Note: the PDK is modified. The flow below ran on ASAP7 with modified .lib files, in which the cells' delays, pin capacitances and power were randomly rescaled. The results are therefore not those of the original ASAP7. The other PDK files (.lef, .gds, wire RC) are unchanged.

--- src/rtl/reg_block.sv ---
// reg_block: CPU-facing control/status register block (CTRL, STATUS, IRQ, SCRATCH, ID).
// Define REG_BLOCK_ERR_RSP_EN to report unmapped accesses and read-only writes via rd_err/wr_err.
module reg_block #(
   parameter int          ADDR_WIDTH    = 5,
   parameter logic [31:0] ID_VALUE      = 32'h5244_4C01,
   parameter logic [31:0] SCRATCH_RESET = 32'h0000_0000
) (
   input  logic                  clk,
   input  logic                  rst,
   input  logic                  cpuif_req,
   input  logic                  cpuif_req_is_wr,
   input  logic [ADDR_WIDTH-1:0] cpuif_addr,
   input  logic [31:0]           cpuif_wr_data,
   input  logic [31:0]           cpuif_wr_biten,
   output logic                  cpuif_req_stall_wr,
   output logic                  cpuif_req_stall_rd,
   output logic                  cpuif_rd_ack,
   output logic                  cpuif_rd_err,
   output logic [31:0]           cpuif_rd_data,
   output logic                  cpuif_wr_ack,
   output logic                  cpuif_wr_err,
   input  logic [15:0]           hwif_in_status,
   input  logic [7:0]            hwif_in_irq_set,
   output logic                  hwif_out_ctrl_enable,
   output logic [3:0]            hwif_out_ctrl_mode,
   output logic [31:0]           hwif_out_scratch,
   output logic                  hwif_out_irq
);

   localparam int WW = ADDR_WIDTH - 2;

   logic [WW-1:0] word_addr;
   logic          rd_en;
   logic          wr_en;
   logic          sel_ctrl;
   logic          sel_status;
   logic          sel_irq_status;
   logic          sel_irq_mask;
   logic          sel_scratch;
   logic          sel_id;
   logic          mapped;
   logic [31:0]   rd_mux;
   logic [7:0]    irq_clear;
   logic          ctrl_enable;
   logic [3:0]    ctrl_mode;
   logic [7:0]    irq_status;
   logic [7:0]    irq_mask;
   logic [31:0]   scratch;
   logic          unused_addr_bits;

   assign unused_addr_bits = ^cpuif_addr[1:0];
   assign word_addr        = cpuif_addr[ADDR_WIDTH-1:2];
   assign rd_en            = cpuif_req & ~cpuif_req_is_wr;
   assign wr_en            = cpuif_req & cpuif_req_is_wr;

   assign cpuif_req_stall_wr = 1'b0;
   assign cpuif_req_stall_rd = 1'b0;

   assign hwif_out_ctrl_enable = ctrl_enable;
   assign hwif_out_ctrl_mode   = ctrl_mode;
   assign hwif_out_scratch     = scratch;

   assign sel_ctrl       = (word_addr == WW'(0));
   assign sel_status     = (word_addr == WW'(1));
   assign sel_irq_status = (word_addr == WW'(2));
   assign sel_irq_mask   = (word_addr == WW'(3));
   assign sel_scratch    = (word_addr == WW'(4));
   assign sel_id         = (word_addr == WW'(5));
   assign mapped         = sel_ctrl | sel_status | sel_irq_status | sel_irq_mask | sel_scratch | sel_id;

   // Read mux returns zero for unmapped addresses
   always_comb begin
      rd_mux = 32'h0;
      if (sel_ctrl)       rd_mux = {24'h0, ctrl_mode, 3'b000, ctrl_enable};
      if (sel_status)     rd_mux = {16'h0, hwif_in_status};
      if (sel_irq_status) rd_mux = {24'h0, irq_status};
      if (sel_irq_mask)   rd_mux = {24'h0, irq_mask};
      if (sel_scratch)    rd_mux = scratch;
      if (sel_id)         rd_mux = ID_VALUE;
   end

   assign irq_clear = (wr_en && sel_irq_status) ? (cpuif_wr_data[7:0] & cpuif_wr_biten[7:0]) : 8'h00;

   always_ff @(posedge clk) begin
      if (!rst) begin
         cpuif_rd_ack  <= 1'b0;
         cpuif_wr_ack  <= 1'b0;
         cpuif_rd_err  <= 1'b0;
         cpuif_wr_err  <= 1'b0;
         cpuif_rd_data <= 32'h0;
         ctrl_enable   <= 1'b0;
         ctrl_mode     <= 4'h0;
         irq_status    <= 8'h00;
         irq_mask      <= 8'h00;
         scratch       <= SCRATCH_RESET;
         hwif_out_irq  <= 1'b0;
      end else begin
         cpuif_rd_ack  <= rd_en;
         cpuif_wr_ack  <= wr_en;
         cpuif_rd_data <= rd_en ? rd_mux : 32'h0;
`ifdef REG_BLOCK_ERR_RSP_EN
         cpuif_rd_err  <= rd_en & ~mapped;
         cpuif_wr_err  <= wr_en & (~mapped | sel_status | sel_id);
`else
         cpuif_rd_err  <= 1'b0;
         cpuif_wr_err  <= 1'b0;
`endif
         if (wr_en && sel_ctrl) begin
            ctrl_enable <= (ctrl_enable & ~cpuif_wr_biten[0]) | (cpuif_wr_data[0] & cpuif_wr_biten[0]);
            ctrl_mode   <= (ctrl_mode & ~cpuif_wr_biten[7:4]) | (cpuif_wr_data[7:4] & cpuif_wr_biten[7:4]);
         end
         if (wr_en && sel_irq_mask)
            irq_mask <= (irq_mask & ~cpuif_wr_biten[7:0]) | (cpuif_wr_data[7:0] & cpuif_wr_biten[7:0]);
         if (wr_en && sel_scratch)
            scratch <= (scratch & ~cpuif_wr_biten) | (cpuif_wr_data & cpuif_wr_biten);
         // Hardware set is OR'd in after the clear so a coincident set wins
         irq_status   <= (irq_status & ~irq_clear) | hwif_in_irq_set;
         hwif_out_irq <= |(irq_status & irq_mask);
      end
   end

endmodule

--- config.mk ---
export PLATFORM = asap7
export DESIGN_NAME = reg_block
export DESIGN_NICKNAME = d
export VERILOG_FILES = /design/src/rtl/reg_block.sv
export SDC_FILE = /design/constraint.sdc
export NUM_CORES = 1
export LEC_CHECK = 0
export BUFFER_PORTS_ARGS = -buffer_cell BUFx2_ASAP7_75t_R
export CAP_MARGIN = 20
export CORE_MARGIN = 1.2
export CORE_UTILIZATION = 40
export CORNER = TC
export CTS_BUF_LIST = BUFx4_ASAP7_75t_R
export CTS_CLUSTER_SIZE = 40
export DETAILED_ROUTE_END_ITERATION = 8
export PLACE_DENSITY = 0.67
export SLEW_MARGIN = 20
export SYNTH_ARGS = -nofsm -noshare
export SYNTH_HDL_FRONTEND = slang
export SYNTH_SLANG_ARGS = --single-unit
export TC_NLDM_LIB_FILES = /design/modified/asap7sc7p5t_AO_RVT_TT_nldm_211120.lib /design/modified/asap7sc7p5t_INVBUF_RVT_TT_nldm_220122.lib /design/modified/asap7sc7p5t_OA_RVT_TT_nldm_211120.lib /design/modified/asap7sc7p5t_SIMPLE_RVT_TT_nldm_211120.lib /design/modified/asap7sc7p5t_SEQ_RVT_TT_nldm_220123.lib
--- constraint.sdc ---
# times in ps, capacitances in fF
create_clock -name clk -period 330 [get_ports clk]
set_clock_uncertainty 5 [all_clocks]
set_input_delay 49.5 -clock clk [delete_from_list [all_inputs] [get_ports clk]]
set_output_delay 49.5 -clock clk [all_outputs]
set_load 1 [all_outputs]
--- asap7_excerpts/config.mk ---
# From asap7/config.mk (excerpt)
# The design's config.mk overrides what is set with ?=.
export DONT_USE_CELLS          = *x1p*_ASAP7* *xp*_ASAP7*
export DONT_USE_CELLS          += SDF* ICG*
export PLACE_DENSITY ?= 0.60
export MIN_ROUTING_LAYER       ?= M2
export MIN_CLK_ROUTING_LAYER   ?= M4
export MAX_ROUTING_LAYER       ?= M7
--- asap7_excerpts/tech.lef ---
# From asap7/lef/asap7_tech_1x_201209.lef (excerpt)
LAYER M1
  TYPE ROUTING ;
  DIRECTION VERTICAL ;
  PITCH 0.036 ;
  WIDTH 0.018 ;
END M1
LAYER M2
  TYPE ROUTING ;
  DIRECTION HORIZONTAL ;
  WIDTH 0.018 ;
  PITCH 0.045 0.036 ;
END M2
LAYER M3
  TYPE ROUTING ;
  DIRECTION VERTICAL ;
  PITCH 0.036 ;
  WIDTH 0.018 ;
END M3
LAYER M4
  TYPE ROUTING ;
  DIRECTION HORIZONTAL ;
  PITCH 0.048 ;
  WIDTH 0.024 ;
END M4
LAYER M5
  TYPE ROUTING ;
  DIRECTION VERTICAL ;
  PITCH 0.048 ;
  WIDTH 0.024 ;
END M5
LAYER M6
  TYPE ROUTING ;
  DIRECTION HORIZONTAL ;
  PITCH 0.064 ;
  WIDTH 0.032 ;
END M6
LAYER M7
  TYPE ROUTING ;
  DIRECTION VERTICAL ;
  PITCH 0.064 ;
  WIDTH 0.032 ;
  TYPE ROUTING ;
  DIRECTION VERTICAL ;
END M7
# From asap7/lef/asap7sc7p5t_28_R_1x_220121a.lef (excerpt)
SITE asap7sc7p5t
  CLASS CORE ;
  SIZE 0.054 BY 0.270 ;
END asap7sc7p5t
--- asap7_excerpts/setRC.tcl ---
# From asap7/setRC.tcl (excerpt)
# Resistance in kohm and capacitance in fF, per um of wire. Final timing uses extracted values instead.
set_layer_rc -layer M2 -resistance 4.62311E-02 -capacitance 1.84542E-01
set_layer_rc -layer M3 -resistance 3.63251E-02 -capacitance 1.53955E-01
set_layer_rc -layer M4 -resistance 2.03083E-02 -capacitance 1.89434E-01
set_layer_rc -layer M5 -resistance 1.93005E-02 -capacitance 1.71593E-01
set_layer_rc -layer M6 -resistance 1.18619E-02 -capacitance 1.76146E-01
set_layer_rc -layer M7 -resistance 1.25311E-02 -capacitance 1.47030E-01
set_wire_rc -signal -resistance 3.23151E-02 -capacitance 1.73323E-01
set_wire_rc -clock -resistance 5.13971E-02 -capacitance 1.44549E-01
--- asap7_excerpts/modified/cells.lib ---
/* modified .lib (not the original values) */
/* An excerpt, not the whole library; the values are the modified ones that the flow read. It holds,
   for a selection of cell families, the type with the most instances after synthesis (run 1). It
   also covers part of the worst setup path after layout (run 1). Some of that path's arcs have
   their delay table, with only the index points near the path's slews and loads. Where several
   tables fit an arc's edges, the slowest sets its delay; tables that set no delay on this path are
   left out. The other tables are samples, cut to their first index points. All files have the units
   and conditions of the first. Everything else is left out. */
/* /design/modified/asap7sc7p5t_AO_RVT_TT_nldm_211120.lib (modified) */
library (asap7sc7p5t_AO_RVT_TT_nldm_211120) {
  delay_model : table_lookup;
  capacitive_load_unit (1,ff);
  leakage_power_unit : "1pW";
  time_unit : "1ps";
  voltage_unit : "1V";
  nom_voltage : 0.7;
  lu_table_template (delay_template_7x7_x1) {
    variable_1 : input_net_transition;
    variable_2 : total_output_net_capacitance;
  }
  cell (AO21x1_ASAP7_75t_R) {
    area : 0.08748;
    leakage_power () {
      value : 152.88;
    }
    pin (Y) {
      direction : output;
      function : "(A1 * A2) + (B)";
      timing () {
        related_pin : "A2";
        timing_sense : positive_unate;
        timing_type : combinational;
        cell_rise (delay_template_7x7_x1) {
          index_1 ("80, 160, 320");
          index_2 ("0.72, 1.44");
          values ( \
            "45.5658, 50.6244", \
            "56.3313, 61.5616", \
            "69.9923, 75.9307" \
          );
        }
      }
    }
    pin (A1) {
      direction : input;
      capacitance : 0.67279;
    }
    pin (A2) {
      direction : input;
      capacitance : 0.689724;
    }
    pin (B) {
      direction : input;
      capacitance : 0.690592;
    }
  }
}
/* /design/modified/asap7sc7p5t_INVBUF_RVT_TT_nldm_220122.lib (modified) */
library (asap7sc7p5t_INVBUF_RVT_TT_nldm_211120) {
  lu_table_template (delay_template_7x7_x1) {
    variable_1 : input_net_transition;
    variable_2 : total_output_net_capacitance;
  }
  cell (BUFx2_ASAP7_75t_R) {
    area : 0.0729;
    leakage_power () {
      value : 238.745;
    }
    pin (Y) {
      direction : output;
      function : "A";
      timing () {
        related_pin : "A";
        timing_sense : positive_unate;
        timing_type : combinational;
        cell_rise (delay_template_7x7_x1) {
          index_1 ("5, 10, 20");
          index_2 ("5.76, 11.52, 23.04");
          values ( \
            "21.4986, 30.8755, 49.388", \
            "22.9885, 32.3096, 50.8017", \
            "25.5434, 34.8623, 53.3927" \
          );
        }
      }
    }
    pin (A) {
      direction : input;
      capacitance : 0.571679;
    }
  }
  cell (INVx1_ASAP7_75t_R) {
    area : 0.04374;
    leakage_power () {
      value : 83.9004;
    }
    pin (Y) {
      direction : output;
      function : "!A";
      timing () {
        related_pin : "A";
        timing_sense : negative_unate;
        timing_type : combinational;
        cell_rise (delay_template_7x7_x1) {
          index_1 ("5, 10");
          index_2 ("0.72, 1.44");
          values ( \
            "6.97622, 9.93966", \
            "8.78635, 11.7321" \
          );
        }
      }
    }
    pin (A) {
      direction : input;
      capacitance : 0.60133;
    }
  }
}
/* /design/modified/asap7sc7p5t_OA_RVT_TT_nldm_211120.lib (modified) */
library (asap7sc7p5t_OA_RVT_TT_nldm_211120) {
  lu_table_template (delay_template_7x7_x1) {
    variable_1 : input_net_transition;
    variable_2 : total_output_net_capacitance;
  }
  power_lut_template (power_template_7x7_x1) {
    variable_1 : input_transition_time;
    variable_2 : total_output_net_capacitance;
  }
  cell (OA211x2_ASAP7_75t_R) {
    area : 0.11664;
    leakage_power () {
      value : 332.737;
    }
    pin (Y) {
      direction : output;
      function : "(A1 * B * C) + (A2 * B * C)";
      timing () {
        related_pin : "B";
        timing_sense : positive_unate;
        timing_type : combinational;
        when : "(A1 * !A2 * C)";
        cell_rise (delay_template_7x7_x1) {
          index_1 ("5, 10, 20");
          index_2 ("1.44, 2.88, 5.76");
          values ( \
            "34.4087, 39.716, 48.5718", \
            "36.0443, 41.346, 50.2067", \
            "39.1058, 44.405, 53.257" \
          );
        }
      }
      internal_power () {
        related_pin : "C";
        when : "(!A1 * A2 * B)";
        rise_power (power_template_7x7_x1) {
          index_1 ("5, 10");
          index_2 ("1.44, 2.88, 5.76");
          values ( \
            "0.0985235, 0.10176, 0.105895", \
            "0.0974916, 0.100801, 0.10522" \
          );
        }
      }
    }
    pin (A1) {
      direction : input;
      capacitance : 0.439283;
    }
    pin (A2) {
      direction : input;
      capacitance : 0.465217;
    }
    pin (B) {
      direction : input;
      capacitance : 0.354431;
    }
    pin (C) {
      direction : input;
      capacitance : 0.364009;
    }
  }
}
/* /design/modified/asap7sc7p5t_SIMPLE_RVT_TT_nldm_211120.lib (modified) */
library (asap7sc7p5t_SIMPLE_RVT_TT_nldm_211120) {
  lu_table_template (delay_template_7x7_x1) {
    variable_1 : input_net_transition;
    variable_2 : total_output_net_capacitance;
  }
  power_lut_template (power_template_7x7_x1) {
    variable_1 : input_transition_time;
    variable_2 : total_output_net_capacitance;
  }
  cell (AND3x1_ASAP7_75t_R) {
    area : 0.08748;
    leakage_power () {
      value : 166.254;
    }
    pin (Y) {
      direction : output;
      function : "(A * B * C)";
    }
    pin (A) {
      direction : input;
      capacitance : 0.690013;
    }
    pin (B) {
      direction : input;
      capacitance : 0.647028;
    }
    pin (C) {
      direction : input;
      capacitance : 0.646179;
    }
  }
  cell (AND5x2_ASAP7_75t_R) {
    area : 0.2916;
    pin (Y) {
      direction : output;
      function : "(A * B * C * D * E)";
      timing () {
        related_pin : "D";
        timing_sense : positive_unate;
        timing_type : combinational;
        cell_rise (delay_template_7x7_x1) {
          index_1 ("20, 40, 80");
          index_2 ("5.76, 11.52");
          values ( \
            "71.8265, 89.6679", \
            "76.6637, 94.5148", \
            "83.9695, 102.141" \
          );
        }
      }
    }
    pin (A) {
      direction : input;
      capacitance : 1.16698;
    }
    pin (B) {
      direction : input;
      capacitance : 1.1103;
    }
    pin (C) {
      direction : input;
      capacitance : 1.14405;
    }
    pin (D) {
      direction : input;
      capacitance : 1.10871;
    }
    pin (E) {
      direction : input;
      capacitance : 1.09387;
    }
  }
  cell (NAND2x1_ASAP7_75t_R) {
    area : 0.08748;
    leakage_power () {
      value : 120.431;
    }
    pin (Y) {
      direction : output;
      function : "(!A) + (!B)";
      timing () {
        related_pin : "A";
        timing_sense : negative_unate;
        timing_type : combinational;
        cell_rise (delay_template_7x7_x1) {
          index_1 ("5, 10");
          index_2 ("0.72, 1.44");
          values ( \
            "8.61299, 11.0733", \
            "10.0368, 12.5778" \
          );
        }
      }
      internal_power () {
        related_pin : "B";
        rise_power (power_template_7x7_x1) {
          index_1 ("5, 10");
          index_2 ("0.72, 1.44, 2.88");
          values ( \
            "0.151238, 0.157254, 0.162127", \
            "0.145288, 0.150002, 0.155454" \
          );
        }
      }
    }
    pin (A) {
      direction : input;
      capacitance : 1.31694;
    }
    pin (B) {
      direction : input;
      capacitance : 1.31714;
    }
  }
  cell (NOR2x1_ASAP7_75t_R) {
    area : 0.08748;
    leakage_power () {
      value : 100.117;
    }
    pin (Y) {
      direction : output;
      function : "(!A * !B)";
      timing () {
        related_pin : "A";
        timing_sense : negative_unate;
        timing_type : combinational;
        cell_rise (delay_template_7x7_x1) {
          index_1 ("5, 10");
          index_2 ("0.72, 1.44");
          values ( \
            "12.3449, 16.0767", \
            "14.3448, 18.1061" \
          );
        }
      }
    }
    pin (A) {
      direction : input;
      capacitance : 0.86117;
    }
    pin (B) {
      direction : input;
      capacitance : 0.874775;
    }
  }
  cell (OR4x1_ASAP7_75t_R) {
    area : 0.10206;
    leakage_power () {
      value : 202.525;
    }
    pin (Y) {
      direction : output;
      function : "(A) + (B) + (C) + (D)";
      timing () {
        related_pin : "A";
        timing_sense : positive_unate;
        timing_type : combinational;
        cell_rise (delay_template_7x7_x1) {
          index_1 ("5, 10");
          index_2 ("0.72, 1.44, 2.88");
          values ( \
            "13.0916, 16.0653, 21.7136", \
            "14.7357, 17.6953, 23.3489" \
          );
        }
      }
    }
    pin (A) {
      direction : input;
      capacitance : 0.596175;
    }
    pin (B) {
      direction : input;
      capacitance : 0.551855;
    }
    pin (C) {
      direction : input;
      capacitance : 0.547777;
    }
    pin (D) {
      direction : input;
      capacitance : 0.567232;
    }
  }
  cell (TIELOx1_ASAP7_75t_R) {
    area : 0.04374;
    leakage_power () {
      value : 4.0562;
    }
    pin (L) {
      direction : output;
      function : "0";
    }
  }
}
/* /design/modified/asap7sc7p5t_SEQ_RVT_TT_nldm_220123.lib (modified) */
library (asap7sc7p5t_SEQ_RVT_TT_nldm_220123) {
  lu_table_template (delay_template_7x7) {
    variable_1 : input_net_transition;
    variable_2 : total_output_net_capacitance;
  }
  power_lut_template (passive_power_template_7x1) {
    variable_1 : input_transition_time;
  }
  cell (DFFHQNx1_ASAP7_75t_R) {
    area : 0.2916;
    leakage_power () {
      value : 404.337;
    }
    pin (QN) {
      direction : output;
      function : "IQN";
      timing () {
        related_pin : "CLK";
        timing_sense : non_unate;
        timing_type : rising_edge;
        cell_rise (delay_template_7x7) {
          index_1 ("5, 10, 20");
          index_2 ("0.72, 1.44, 2.88");
          values ( \
            "40.3216, 44.5123, 51.3376", \
            "41.8057, 46.0011, 52.8279", \
            "44.6079, 48.8045, 55.6305" \
          );
        }
      }
    }
    pin (CLK) {
      direction : input;
      capacitance : 0.488978;
      internal_power () {
        when : "(!D * !QN)";
        fall_power (passive_power_template_7x1) {
          index_1 ("5, 10, 20");
          values ( \
            "0.298395, 0.296611, 0.293543" \
          );
        }
      }
    }
    pin (D) {
      direction : input;
      capacitance : 0.575587;
    }
    ff (IQN,IQNN) {
      clocked_on : "CLK";
      next_state : "!D";
    }
  }
}
(results with the modified .lib)
## Cells and area after synthesis (run 1), for the excerpt's cell types

Instances and area:

| cell | number | area of all instances (µm²) |
|---|---|---|
| INVx1 | 89 | 3.893 |
| DFFHQNx1 | 88 | 25.661 |
| NAND2x1 | 57 | 4.986 |
| AO21x1 | 50 | 4.374 |
| OA211x2 | 40 | 4.666 |
| BUFx2 | 35 | 2.552 |
| NOR2x1 | 23 | 2.012 |
| OR4x1 | 20 | 2.041 |
| AND3x1 | 11 | 0.962 |
| AND5x2 | 1 | 0.292 |
| TIELOx1 | 1 | 0.044 |
| other types (15) | 107 | 11.533 |
| all cells | 522 | 63.015 |

## Cell delays on the worst setup path of the routed design (run 1)

With extracted wires. A load is pins plus wire; the timer also models wire resistance, so a delay can differ from the table's value at that load.

| start of the path | value |
|---|---|
| path type | in2reg |
| input arrival | 49.5 ps |

Arc by arc:

| cell | pins | edge in and out | wire delay to the input (ps) | slew at the input (ps) | load (fF) | arc delay (ps) | arrival at the output (ps) |
|---|---|---|---|---|---|---|---|
| BUFx2 | A -> Y | rise -> rise | 0.1 | 0.3 | 12.62 | 30.1 | 79.7 |
| AND5x2 | D -> Y | rise -> rise | 1.8 | 51.0 | 3.02 | 70.1 | 151.6 |
| BUFx3 | A -> Y | rise -> rise | 0.1 | 31.9 | 28.33 | 42.1 | 193.8 |
| AO21x1 | A2 -> Y | rise -> rise | 10.4 | 84.0 | 0.54 | 44.8 | 249.0 |
| OA211x2 | B -> Y | rise -> rise | 0.0 | 16.5 | 0.71 | 35.3 | 284.4 |

| at the end point | value |
|---|---|
| data arrival time | 284.4 ps |
| required time | 364.9 ps |
| setup slack | 80.4 ps |

(results with the modified .lib)
==> results of run 1 <==
power breakdown:
group          switching, mW  internal [mW]  total (mW)
clock                  0.117         0.0444       0.161
combinational         0.0387         0.0238      0.0626
sequential           0.00400          0.166       0.170
total                  0.159          0.235       0.394
per-stage QoR:
| step | total power [mW] | hold WS [ps] | cells | utilization (%) | setup slack [ps] |
|---|---|---|---|---|---|
| CTS | 0.398 | 13.3 | 738 | 48.9 | 84.3 |
| finish | 0.394 | 15.7 | 738 | 48.9 | 80.4 |
| floorplan | 0.212 | 41.9 | 525 | - | 75.6 |
| detailed placement | 0.240 | 43.3 | 722 | 47.8 | 24.4 |
| global placement | 0.239 | 43.0 | 722 | 47.8 | 28.4 |
| global route | 0.411 | 12.7 | 738 | 48.9 | 77.8 |
cell usage after synthesis:
cell / n / share of area (%)
BUFx2: 35 / 4.0
INVx3: 1 / 0.12
OR5x1: 1 / 0.19
TIELOx1: 1 / 0.069
OR3x1: 9 / 1.2
NAND2x1: 57 / 7.9
OA21x2: 22 / 3.6
INVx1: 89 / 6.2
AND3x1: 11 / 1.5
AND5x2: 1 / 0.46
OR4x1: 20 / 3.2
OA33x2: 2 / 0.46
OA211x2: 40 / 7.4
OA22x2: 2 / 0.46
INVx2: 2 / 0.19
AO21x1: 50 / 6.9
OAI22x1: 7 / 1.6
BUFx12f: 4 / 1.7
AOI21x1: 8 / 1.5
NOR2x1: 23 / 3.2
OAI21x1: 7 / 1.3
BUFx3: 30 / 4.2
OR2x2: 5 / 0.69
DFFHQNx1: 88 / 41
BUFx6f: 2 / 0.46
AND2x2: 5 / 0.69
logic make-up after synthesis:
logic type,count (synthesis),share of synthesized area [%]
buffers and inverters,163,16.8
AOI/OAI and AO/OA,138,23.2
and+or+nand+nor,132,19.2
DFF,88,40.7
other,1,0.0694
flip-flops by register name (all words and copies together) (netlist names):
signal,count
cpuif_rd_data,32
hwif_out_scratch,32
irq_mask,8
irq_status,8
hwif_out_ctrl_mode,4
cpuif_rd_ack,1
cpuif_wr_ack,1
hwif_out_ctrl_enable,1
hwif_out_irq,1
path summary, 6_finish.rpt:
path,startpoint,to,slack [ps],depth (start not counted)
min reg2reg,hwif_out_scratch[11]$_SDFFE_PN0P_,cpuif_rd_data[11]$_SDFF_PN0_,40,1
max reg2reg,irq_mask[4]$_SDFFE_PN0P_,cpuif_rd_data[4]$_SDFF_PP0_,128,4
min,hwif_in_status[11],cpuif_rd_data[11]$_SDFF_PN0_,16,3
max,cpuif_addr[4],hwif_out_scratch[13]$_SDFFE_PN0P_,80,5
cell type report:
| class | count | area, um2 | share of cell area, % |
|---|---|---|---|
| clock buffer | 10 | 1.02 | 1.38 |
| inverter | 92 | 4.08 | 5.51 |
| tap | 90 | 2.62 | 3.54 |
| multi-input combinational | 270 | 26.7 | 36.1 |
| timing repair buffer | 178 | 13.2 | 17.8 |
| sequential | 88 | 25.7 | 34.7 |
| clock inverter | 6 | 0.554 | 0.748 |
| tie | 4 | 0.175 | 0.236 |
worst register-to-register path, stage by stage, from the launching register on:
cell and delay [ps]:
DFFHQNx1 57, AND2x2 39, AO21x1 34, OA21x2 34, AOI21x1 19
routing by layer:
layer	track usage, %	up-vias	wire [um]	part of all wire, %
M2	17.5	2436	560	38
M4	3.34	104	159	11
M6	0	0	0	0
M7	0	-	0	0
M5	3.66	0	102	6.9
M3	14.6	335	648	44
M1	-	1902	-	-
==> metrics.md, run 1 <==
| Metric | Value |
|---|---|
| Status | finished, final reports clean |
| Vias in the first global route | 4549 |
| Yosys reg bits | 88 |
| ANT nets after route | 0 |
| Synth Warn # | 1 |
| Final min period | 250 ps |
| CTS Root Cell | BUFx4 |
| CTS clk-pin slew, worst paths | 22 ps |
| Fillers | around 800 |
| Core area | 152 um2 |
| Critical path fanouts, max | 24 |
| Drt wl/cell | 1.99 um |
| Pleak | between 100 and 150 nW |
| GRT Util Overall | 7.97% |
| Die Ht | 15.0 um |
| Longest Clk Path Bufs | 2 |
| Rel. slew slack | 68.8% |
| Buf/Inv on CP | 2 |
| CP max stage delay | 70 ps |
| Post-route cell area | between 70 and 80 um2 |
| # DRC | 0 |
| Placed inst area | 72.5 um2 |
| Max_cap viols | 0 |
| Via Count | 4777 |
| Area grow syn2layout | 17.5% |
| Slew Limit Fails | 0 |
| Fin crit share | 75.6% |
| Grt ovf | 0 |
| Synth Instances | 522 |
| Fin Setup TNS | 0 ps |
| Placer Congestion | 0.564 |
| Critical Path Start Type | primary input |
| Die area | 224 um2 |
| CTS tree | done |
| Mapped Avg Cell Area | 0.121 um2 |
| Clk sinks | a little under 90 |
| Hold Buf Count CTS | 0 |
| Largest net degree at the start of global routing | 56 |
| Max H-tree Level | 3 |
| Setup repair bufs after CTS | 0 |
| Worst Tran Pin Value | between 90 and 100 ps |
| CP top delay family | compound AO/OA/AOI/OAI gates |
| Global-route wire length before repair | 2260 um |
| Crit path kind | primary input to flip-flop |
| DIE WIDTH | between 10 and 15 um |
| Share of cells above drive strength 1 | 42.3% |
| Post-CTS Resized | 0 |
| Starting Density | ~42% |
| Unique cell type count in the Yosys netlist | 26 |
| Cts bufs inserted | 9 |
| Part of the Yosys area used for sequential elements | about two fifths |
| VDD IR max | 2.08 mV |
| Worst setup EP type | flip-flop |
| Setup violations, final | 0 |
| RSZ-0062 raised after global routing | no |
| DRT Wirelength | 1470 um |
| Power per cell area | approximately 5300 mW/mm2 |
| Critical Path, Cell by Cell | BUFx2, AND5x2, BUFx3, AO21x1, OA211x2 |
| Port Buffers | 166 |
| Final nets | 740 |
| Detailed Place HPWL | between 1000 and 1500 um |
| Hold Vio Cnt, Final | 0 |
| Critical path arrival | 284 ps |
| Number of diodes | 0 |
| Ports | 173 |
| Commonest cells after routing, fill and taps aside | BUFx2 (166), INVx1 (89), DFFHQNx1 (88) |
| Fmax | between 4000 and 5000 MHz |
| Via/cell ratio | 6.47 |
| Synth Cell Area | approximately 63 um2 |
| Worst Hold Class | primary input to flip-flop |
| Initial detailed-routing violation count | 110 |
| Row count | 45 |
| Skew-Pair Late Insertion Delay | roughly 53 ps |
| Worst Path Required | 365 ps |
| Pre-antenna DRT Iters | 3 |
| Slowest-stage cell, CP | AND5x2 |
| Commonest non-fill, non-tap cell in the layout | BUFx2 |
Note: power is estimated with default switching activity, not from simulation.
==> run 2: changes to the inputs <==
Settings changed: ABC_AREA set to 1, PLACE_DENSITY 0.67 to 0.65.
Clock period 330 ps to 257 ps, I/O delays scaled along.
(results with the modified .lib)
==> run 2 against run 1 <==
Clock power up 20%. Final cell count is 18% higher. Critical path depth increased by 3. Critical path type unchanged. Combinational power increased by 69%. First-iteration DRC count shrank 37%. Die area is 14% higher. Count of clock-buffer cells in the layout unchanged. Critical endpoint is now hwif_out_scratch[19]$_SDFFE_PN0P_. Design area grew 20%.
==> metrics.md, run 2 <==
| Metric | Value |
|---|---|
| Status | finished, final reports clean |
| GRT Util Overall | 7.87% (-0.11 points) |
| Worst Path Required | 296 ps (-69 ps) |
| Hold Buf Count CTS | 0 (unchanged) |
| Post-synth top cells | INVx1 (154), DFFHQNx1 (88), NAND2x1 (87) |
| # DRC | 0 (unchanged) |
| Detailed Place HPWL | 1290 um (+12%) |
| Placed insts | 857 (+19%) |
| Initial detailed-routing violation count | 69 (-37%) |
| Longest Clk Path Bufs | 2 (unchanged) |
| Slew Limit Fails | 0 (unchanged) |
| Net switching power | 0.221 mW (+39%) |
| Worst Tran Pin Value | 166 ps (+66.0 ps) |
| Final nets | 868 (+17%) |
| Share of cells above drive strength 1 | 30.5% (-12 points) |
| Routing usage on M2 | 18.0% (+0.49 points) |
| CTS Root Cell | BUFx4 |
| Yosys reg bits | 88 (unchanged) |
| Synth Warn # | 1 (unchanged) |
| Die Ht | 16.0 um (+6.7%) |
| Pleak | 130 nW (+7.5%) |
| Setup repair bufs after CTS | 0 (unchanged) |
| Worst flop-to-flop path startpoint | irq_mask[7]$_SDFFE_PN0P_ |
| Rel. slew slack | 48.2% (-21 points) |
| CTS tree | done |
| Setup WS pre-CTS | 2.99 ps (-21.4 ps) |
| RSZ-0062 raised after global routing | no |
| Max H-tree Level | 3 (unchanged) |
| Vias in the first global route | 5223 (+15%) |
| Starting Density | 41.2% (-0.42 points) |
| CTS clk-pin slew, worst paths | 21 ps (about the same) |
| Setup ws final | 59.2 ps (-21.3 ps) |
| DRT Wirelength | 1630 um (+11%) |
| Area share of the largest cell type after synthesis | 34.9% (-5.8 points) |
| Die area | 255 um2 (+14%) |
| DIE WIDTH | 16.0 um (+6.7%) |
| Clk sinks | 88 (unchanged) |
| Number of diodes | 0 (unchanged) |
| M3 Track Usage GR | 14.7% (+0.021 points) |
| Pre-antenna DRT Iters | 2 (-1) |
| Setup violations, final | 0 (unchanged) |
| Fin crit share | 77.0% |
| Crit path kind | primary input to flip-flop |
| Count leader, synth | INVx1 |
| Fin Setup TNS | 0 ps (unchanged) |
| Placer Congestion | 0.526 (-6.7%) |
| VDD IR max | 2.01 mV (-3.4%) |
| Hold Vio Cnt, Final | 0 (unchanged) |
| Grt ovf | 0 (unchanged) |
| Final min period | 198 ps |
| Commonest non-fill, non-tap cell in the layout | BUFx2 |
| Fillers | 978 (+20%) |
| Tot Pwr | 0.519 mW (+32%) |
| Synth Instances | 596 (+14%) |
| Drt wl/cell | 1.87 um (-6.1%) |
| Row count | 49 (+8.9%) |
| Synth top area cells | DFFHQNx1 (35%), OAI21x1 (12%), NAND2x1 (10%) |
| Largest net degree at the start of global routing | 56 (unchanged) |
| Area grow syn2layout | 20.8% |
| Skew-Pair Late Insertion Delay | 52 ps (about the same) |
| Internal | 0.298 mW (+27%) |
| Synth Cell Area | 73.5 um2 (+17%) |
| Clk pwr share | 37.2% (-3.7 points) |
| Global-route wire length before repair | 2500 um (+11%) |
| Via Count | 5203 (+8.9%) |
| Flop pwr share | 42.3% (-0.9 points) |
| Critical path fanouts, max | 33 (+38%) |
| Async SR Flop Fraction | 0% (unchanged) |
| Hold path start | hwif_in_status[9] |
| Commonest cells after routing, fill and taps aside | BUFx2 (167), INVx1 (154), DFFHQNx1 (88) |
| ANT nets after route | 0 (unchanged) |
| Via/cell ratio | 5.97 (-7.8%) |
| Port Buffers | 166 (unchanged) |
| Core area | 179 um2 (+18%) |
| Critical path arrival | 237 ps (-48 ps) |
| Ports | 173 (unchanged) |
| Critical Path Start Type | primary input |
| Mapped Avg Cell Area | 0.123 um2 (+2.2%) |
| Max_cap viols | 0 (unchanged) |
| Post-CTS Resized | 0 (unchanged) |
| GR Layer Usage M4 | 3.25% (-0.085 points) |
| Combinational share of power | 20.5% (+4.6 points) |
| Fin cells | 872 (+18%) |
| Part of the Yosys area used for sequential elements | 34.9% (-5.8 points) |
| Critical Path Source | cpuif_req |
| Core Util, Final | 49.7% (+0.88 points) |
| Cts bufs inserted | 9 (unchanged) |
| Primary FF master, synth | DFFHQNx1 |
| Worst setup EP type | flip-flop |
| Switching Fraction | 42.6% (+2.2 points) |
| Unique cell type count in the Yosys netlist | 24 (-7.7%) |
| Fmax | 5060 MHz |
| Worst Hold Class | primary input to flip-flop |
| Yosys top cell by area | DFFHQNx1 |
| Power per cell area | 5840 mW/mm2 (+9.7%) |
| GRT Max-Usage Layer | M2 |
-- run 2: cell types whose count changed after synthesis, moves of 28 or more --
cell,previous run,this run
AO21x1,50,0
BUFx3,30,2
INVx1,89,154
NAND2x1,57,87
NOR3x1,0,37
OA211x2,40,0
OAI21x1,7,73
-- run 2: routing by layer --
| layer | vias up | wire [um] | part of all wire [%] |
|---|---|---|---|
| M1 | 2139 | - | - |
| M2 | 2689 | 657 | 40 |
| M3 | 298 | 695 | 43 |
| M4 | 77 | 194 | 12 |
| M5 | 0 | 83 | 5.1 |
| M6 | 0 | 0 | 0 |
| M7 | - | 0 | 0 |
-- run 2: metrics by stage --
step | hold slack, ps | instance area [um2]
finish | 3.21 | 88.8
global route | 0.121 | 88.8
CTS | 1.06 | 88.7
detailed placement | 47.9 | 87.4
global placement | 46.8 | 87.4
floorplan | 44.3 | 73.6
-- run 2: path summary, 6_finish.rpt --
path / end / slack [ps] / depth (start not counted)
setup / recovery: hwif_out_scratch[19]$_SDFFE_PN0P_ / 59 / 8
hold / removal: cpuif_rd_data[9]$_SDFF_PP0_ / 3 / 3
setup reg to reg: hwif_out_irq$_SDFF_PN0_ / 98 / 4
hold reg to reg: cpuif_rd_data[15]$_SDFF_PP0_ / 48 / 1
-- run 2: cells by family after synthesis --
logic type	share of synthesized area [%]
buffers and inverters	14.1
other	0.0595
and+or+nand+nor	35.3
DFF	34.9
AOI/OAI and AO/OA	15.6
-- run 2: critical path, stage by stage --
cell	delay, ps
BUFx2	16
NAND2x1	16
INVx1	36
NAND3x2	26
BUFx10	29
OAI21x1	24
NAND2x1	17
NOR2x2	17
-- run 2: final cells by class --
| cell class | count | area, um2 | share of cell area (%) |
|---|---|---|---|
| Clock buffer | 10 | 1.02 | 1.15 |
| Clock inverter | 4 | 0.306 | 0.345 |
| Inverter | 158 | 7.03 | 7.91 |
| Multi-Input combinational cell | 322 | 37.5 | 42.2 |
| Sequential cell | 88 | 25.7 | 28.9 |
| Tap cell | 98 | 2.86 | 3.22 |
| Tie cell | 4 | 0.175 | 0.197 |
| Timing Repair Buffer | 188 | 14.3 | 16.1 |
-- run 2: power groups by stage --
stage | logic, mW | registers, mW | clock network (mW)
2_1_floorplan | 0.0689 | 0.227 | 0
3_3_place_gp | 0.105 | 0.228 | 0
3_5_place_dp | 0.106 | 0.228 | 0
4_1_cts | 0.107 | 0.220 | 0.198
5_1_grt | 0.112 | 0.220 | 0.210
6_report | 0.106 | 0.219 | 0.193
==> run 3: changes to the inputs <==
Settings changed: ABC_AREA 1 to 0, PLACE_DENSITY 0.65 to 0.67.
Clock period 257 ps to 190 ps, I/O delays scaled along.
(results with the modified .lib)
==> run 3 against run 2 <==
Utilization increased by 1.8 points. Worst setup slack got worse by 58 ps. Sequential power increased by 35%. Final cell count decreased by 11%. Die area decreased by 12%.
==> metrics.md, run 3 (same netlist as run 1, synthesis figures left out) <==
| Metric | Value |
|---|---|
| CTS clk-pin slew, worst paths | 25 ps (+4 ps) |
| Pleak | 132 nW (+1.7%) |
| Via Count | 4994 (-4.0%) |
| Ports | 173 (unchanged) |
| Routed wl M4 | 141 um (-27%) |
| Pre-antenna DRT Iters | 3 (+1) |
| Post-CTS Resized | 0 (unchanged) |
| WHS | 6.32 ps (+3.12 ps) |
| WL M2 | 556 um (-15%) |
| Placed insts | 748 (-13%) |
| Grt ovf | 0 (unchanged) |
| Worst setup EP type | flip-flop |
| Clk sinks | 88 (unchanged) |
| GRT Util Overall | 8.14% (+0.27 points) |
| Cts bufs inserted | 9 (unchanged) |
| Row count | 45 (-8.2%) |
| Critical path arrival | 225 ps (-11 ps) |
| Fmax | ~5300 MHz |
| Setup repair bufs after CTS | 0 (unchanged) |
| Initial detailed-routing violation count | 90 (+30%) |
| # DRC | 0 (unchanged) |
| Critical Path, Cell by Cell | BUFx2, INVx11, AND5x2, BUFx10, AO21x1, OA211x2 |
| Max_cap viols | 0 (unchanged) |
| Die area | 224 um2 (-12%) |
| Power per cell area | 9050 mW/mm2 (+55%) |
| Core Util, Final | 51.5% (+1.8 points) |
| Critical path fanouts, max | 29 (-12%) |
| Post-route cell area | 78.1 um2 (-12%) |
| Placed inst area | 75.3 um2 (-14%) |
| Rel. slew slack | 69.5% (+21 points) |
| Global-route wire length before repair | 2320 um (-7.4%) |
| VDD IR max | 3.04 mV (+51%) |
| Vias in the first global route | 4791 (-8.3%) |
| Clk pwr share | 41.0% (+3.8 points) |
| RSZ-0062 raised after global routing | yes |
| Final min period | 189 ps |
| Crit path kind | primary input to flip-flop |
| Net switching power | 0.295 mW (+34%) |
| Fin cells | 780 (-11%) |
| Setup violations, final | 0 (unchanged) |
| Fin crit share | 99.4% |
| Core area | 152 um2 (-15%) |
| DRT Wirelength | 1510 um (-7.7%) |
| CP top delay family | compound AO/OA/AOI/OAI gates |
| Status | finished, final reports clean |
| Largest net degree at the start of global routing | 56 (unchanged) |
| Slowest-stage cell, CP | AND5x2 |
| CP max stage delay | 59 ps (+23 ps) |
| ANT nets after route | 0 (unchanged) |
| Number of diodes | 0 (unchanged) |
| Final nets | 782 (-9.9%) |
| Combinational share of power | 17.1% (-3.4 points) |
| Buf/Inv on CP | 3 (unchanged) |
| Longest Clk Path Bufs | 2 (unchanged) |
| CTS tree | done |
| Hold Vio Cnt, Final | 0 (unchanged) |
| Slew Limit Fails | 0 (unchanged) |
| Detailed Place HPWL | 1190 um (-7.4%) |
| Worst Hold Class | primary input to flip-flop |
| Max H-tree Level | 3 (unchanged) |
| Port Buffers | 166 (unchanged) |
| Placer Congestion | 0.575 (+9.3%) |
| M3 WL | 693 um (-0.29%) |
| Area grow syn2layout | 24.0% |
| Starting Density | 41.6% (+0.42 points) |
| Commonest cells after routing, fill and taps aside | BUFx2 (182), INVx1 (89), DFFHQNx1 (88) |
| Critical Path Start Type | primary input |
| Worst Tran Pin Value | 97.7 ps (-68.1 ps) |
| Commonest non-fill, non-tap cell in the layout | BUFx2 |
| Switching Fraction | 41.7% (-0.85 points) |
| Worst Path Required | 227 ps (-69 ps) |
| Share of cells above drive strength 1 | 46.4% (+16 points) |
| Internal | 0.412 mW (+38%) |
| Drt wl/cell | 1.93 um (+3.2%) |
| DIE WIDTH | 15.0 um (-6.3%) |
| Via/cell ratio | 6.40 (+7.3%) |
| Flop pwr share | 41.8% (-0.5 points) |
| CTS Root Cell | BUFx4 |
| Die Ht | 15.0 um (-6.3%) |
| Skew-Pair Late Insertion Delay | 54 ps (+2 ps) |
## run 3: changes by cell type in the layout (fill, tap and decap cells not counted), sizes merged, moves of 31 or more
cell,change
AO21,+50
BUF,+31
NOR3,-37
OAI21,-66
NOR2,-46
INV,-63
OA211,+40
## run 3: metrics by stage
stage	setup WS, ps	total power, mW	setup TNS, ps
2_1_floorplan	-39.1	0.371	-1193
3_3_place_gp	-52.3	0.423	-2897
3_5_place_dp	-54.6	0.424	-3005
4_1_cts	2.05	0.712	0
5_1_grt	-0.298	0.732	-0.298
6_report	1.08	0.707	0
## run 3: final cells by class
| cell class | count | area [um2] |
|---|---|---|
| fillers | 808 | 73.4 |
| multi-input cells | 270 | 26.9 |
| flip-flops and latches | 88 | 25.7 |
| repair buffers | 220 | 16.9 |
| inverters | 92 | 4.20 |
| well taps | 90 | 2.62 |
| clock buffers | 9 | 0.919 |
| clock inverters | 7 | 0.700 |
| tie cells | 4 | 0.175 |
## run 3: power groups by stage
stage	Clock, mW	Sequential [mW]	Combinational [mW]
2_1_floorplan	0	0.307	0.0642
6_report	0.290	0.296	0.121
5_1_grt	0.308	0.296	0.128
3_3_place_gp	0	0.308	0.115
3_5_place_dp	0	0.308	0.116
4_1_cts	0.295	0.296	0.121
## run 3: worst paths after layout
path                                  endpoint  slack (ps)  cells past startpoint                         startpoint
min          hwif_out_scratch[21]$_SDFFE_PN0P_           6                      2                  cpuif_wr_data[21]
max          hwif_out_scratch[31]$_SDFFE_PN0P_           1                      6                      cpuif_addr[3]
min reg2reg       cpuif_rd_data[22]$_SDFF_PN0_          41                      1  hwif_out_scratch[22]$_SDFFE_PN0P_
max reg2reg        cpuif_rd_data[4]$_SDFF_PP0_           4                      4           irq_mask[4]$_SDFFE_PN0P_
## run 3: routing by layer
layer	part of all wire [%]	GRT usage [%]
M7	0	0
M6	0	0
M5	7.5	4.52
M4	9.4	2.88
M3	46	15.7
M2	37	16.7
## run 3: timing repair
| item | 4_1_cts | 5_1_grt |
|---|---|---|
| hold buffers | 16 | 0 |
| endpoints found under the hold margin | 16 | 0 |
| endpoints found under the setup margin | 0 | 1 |
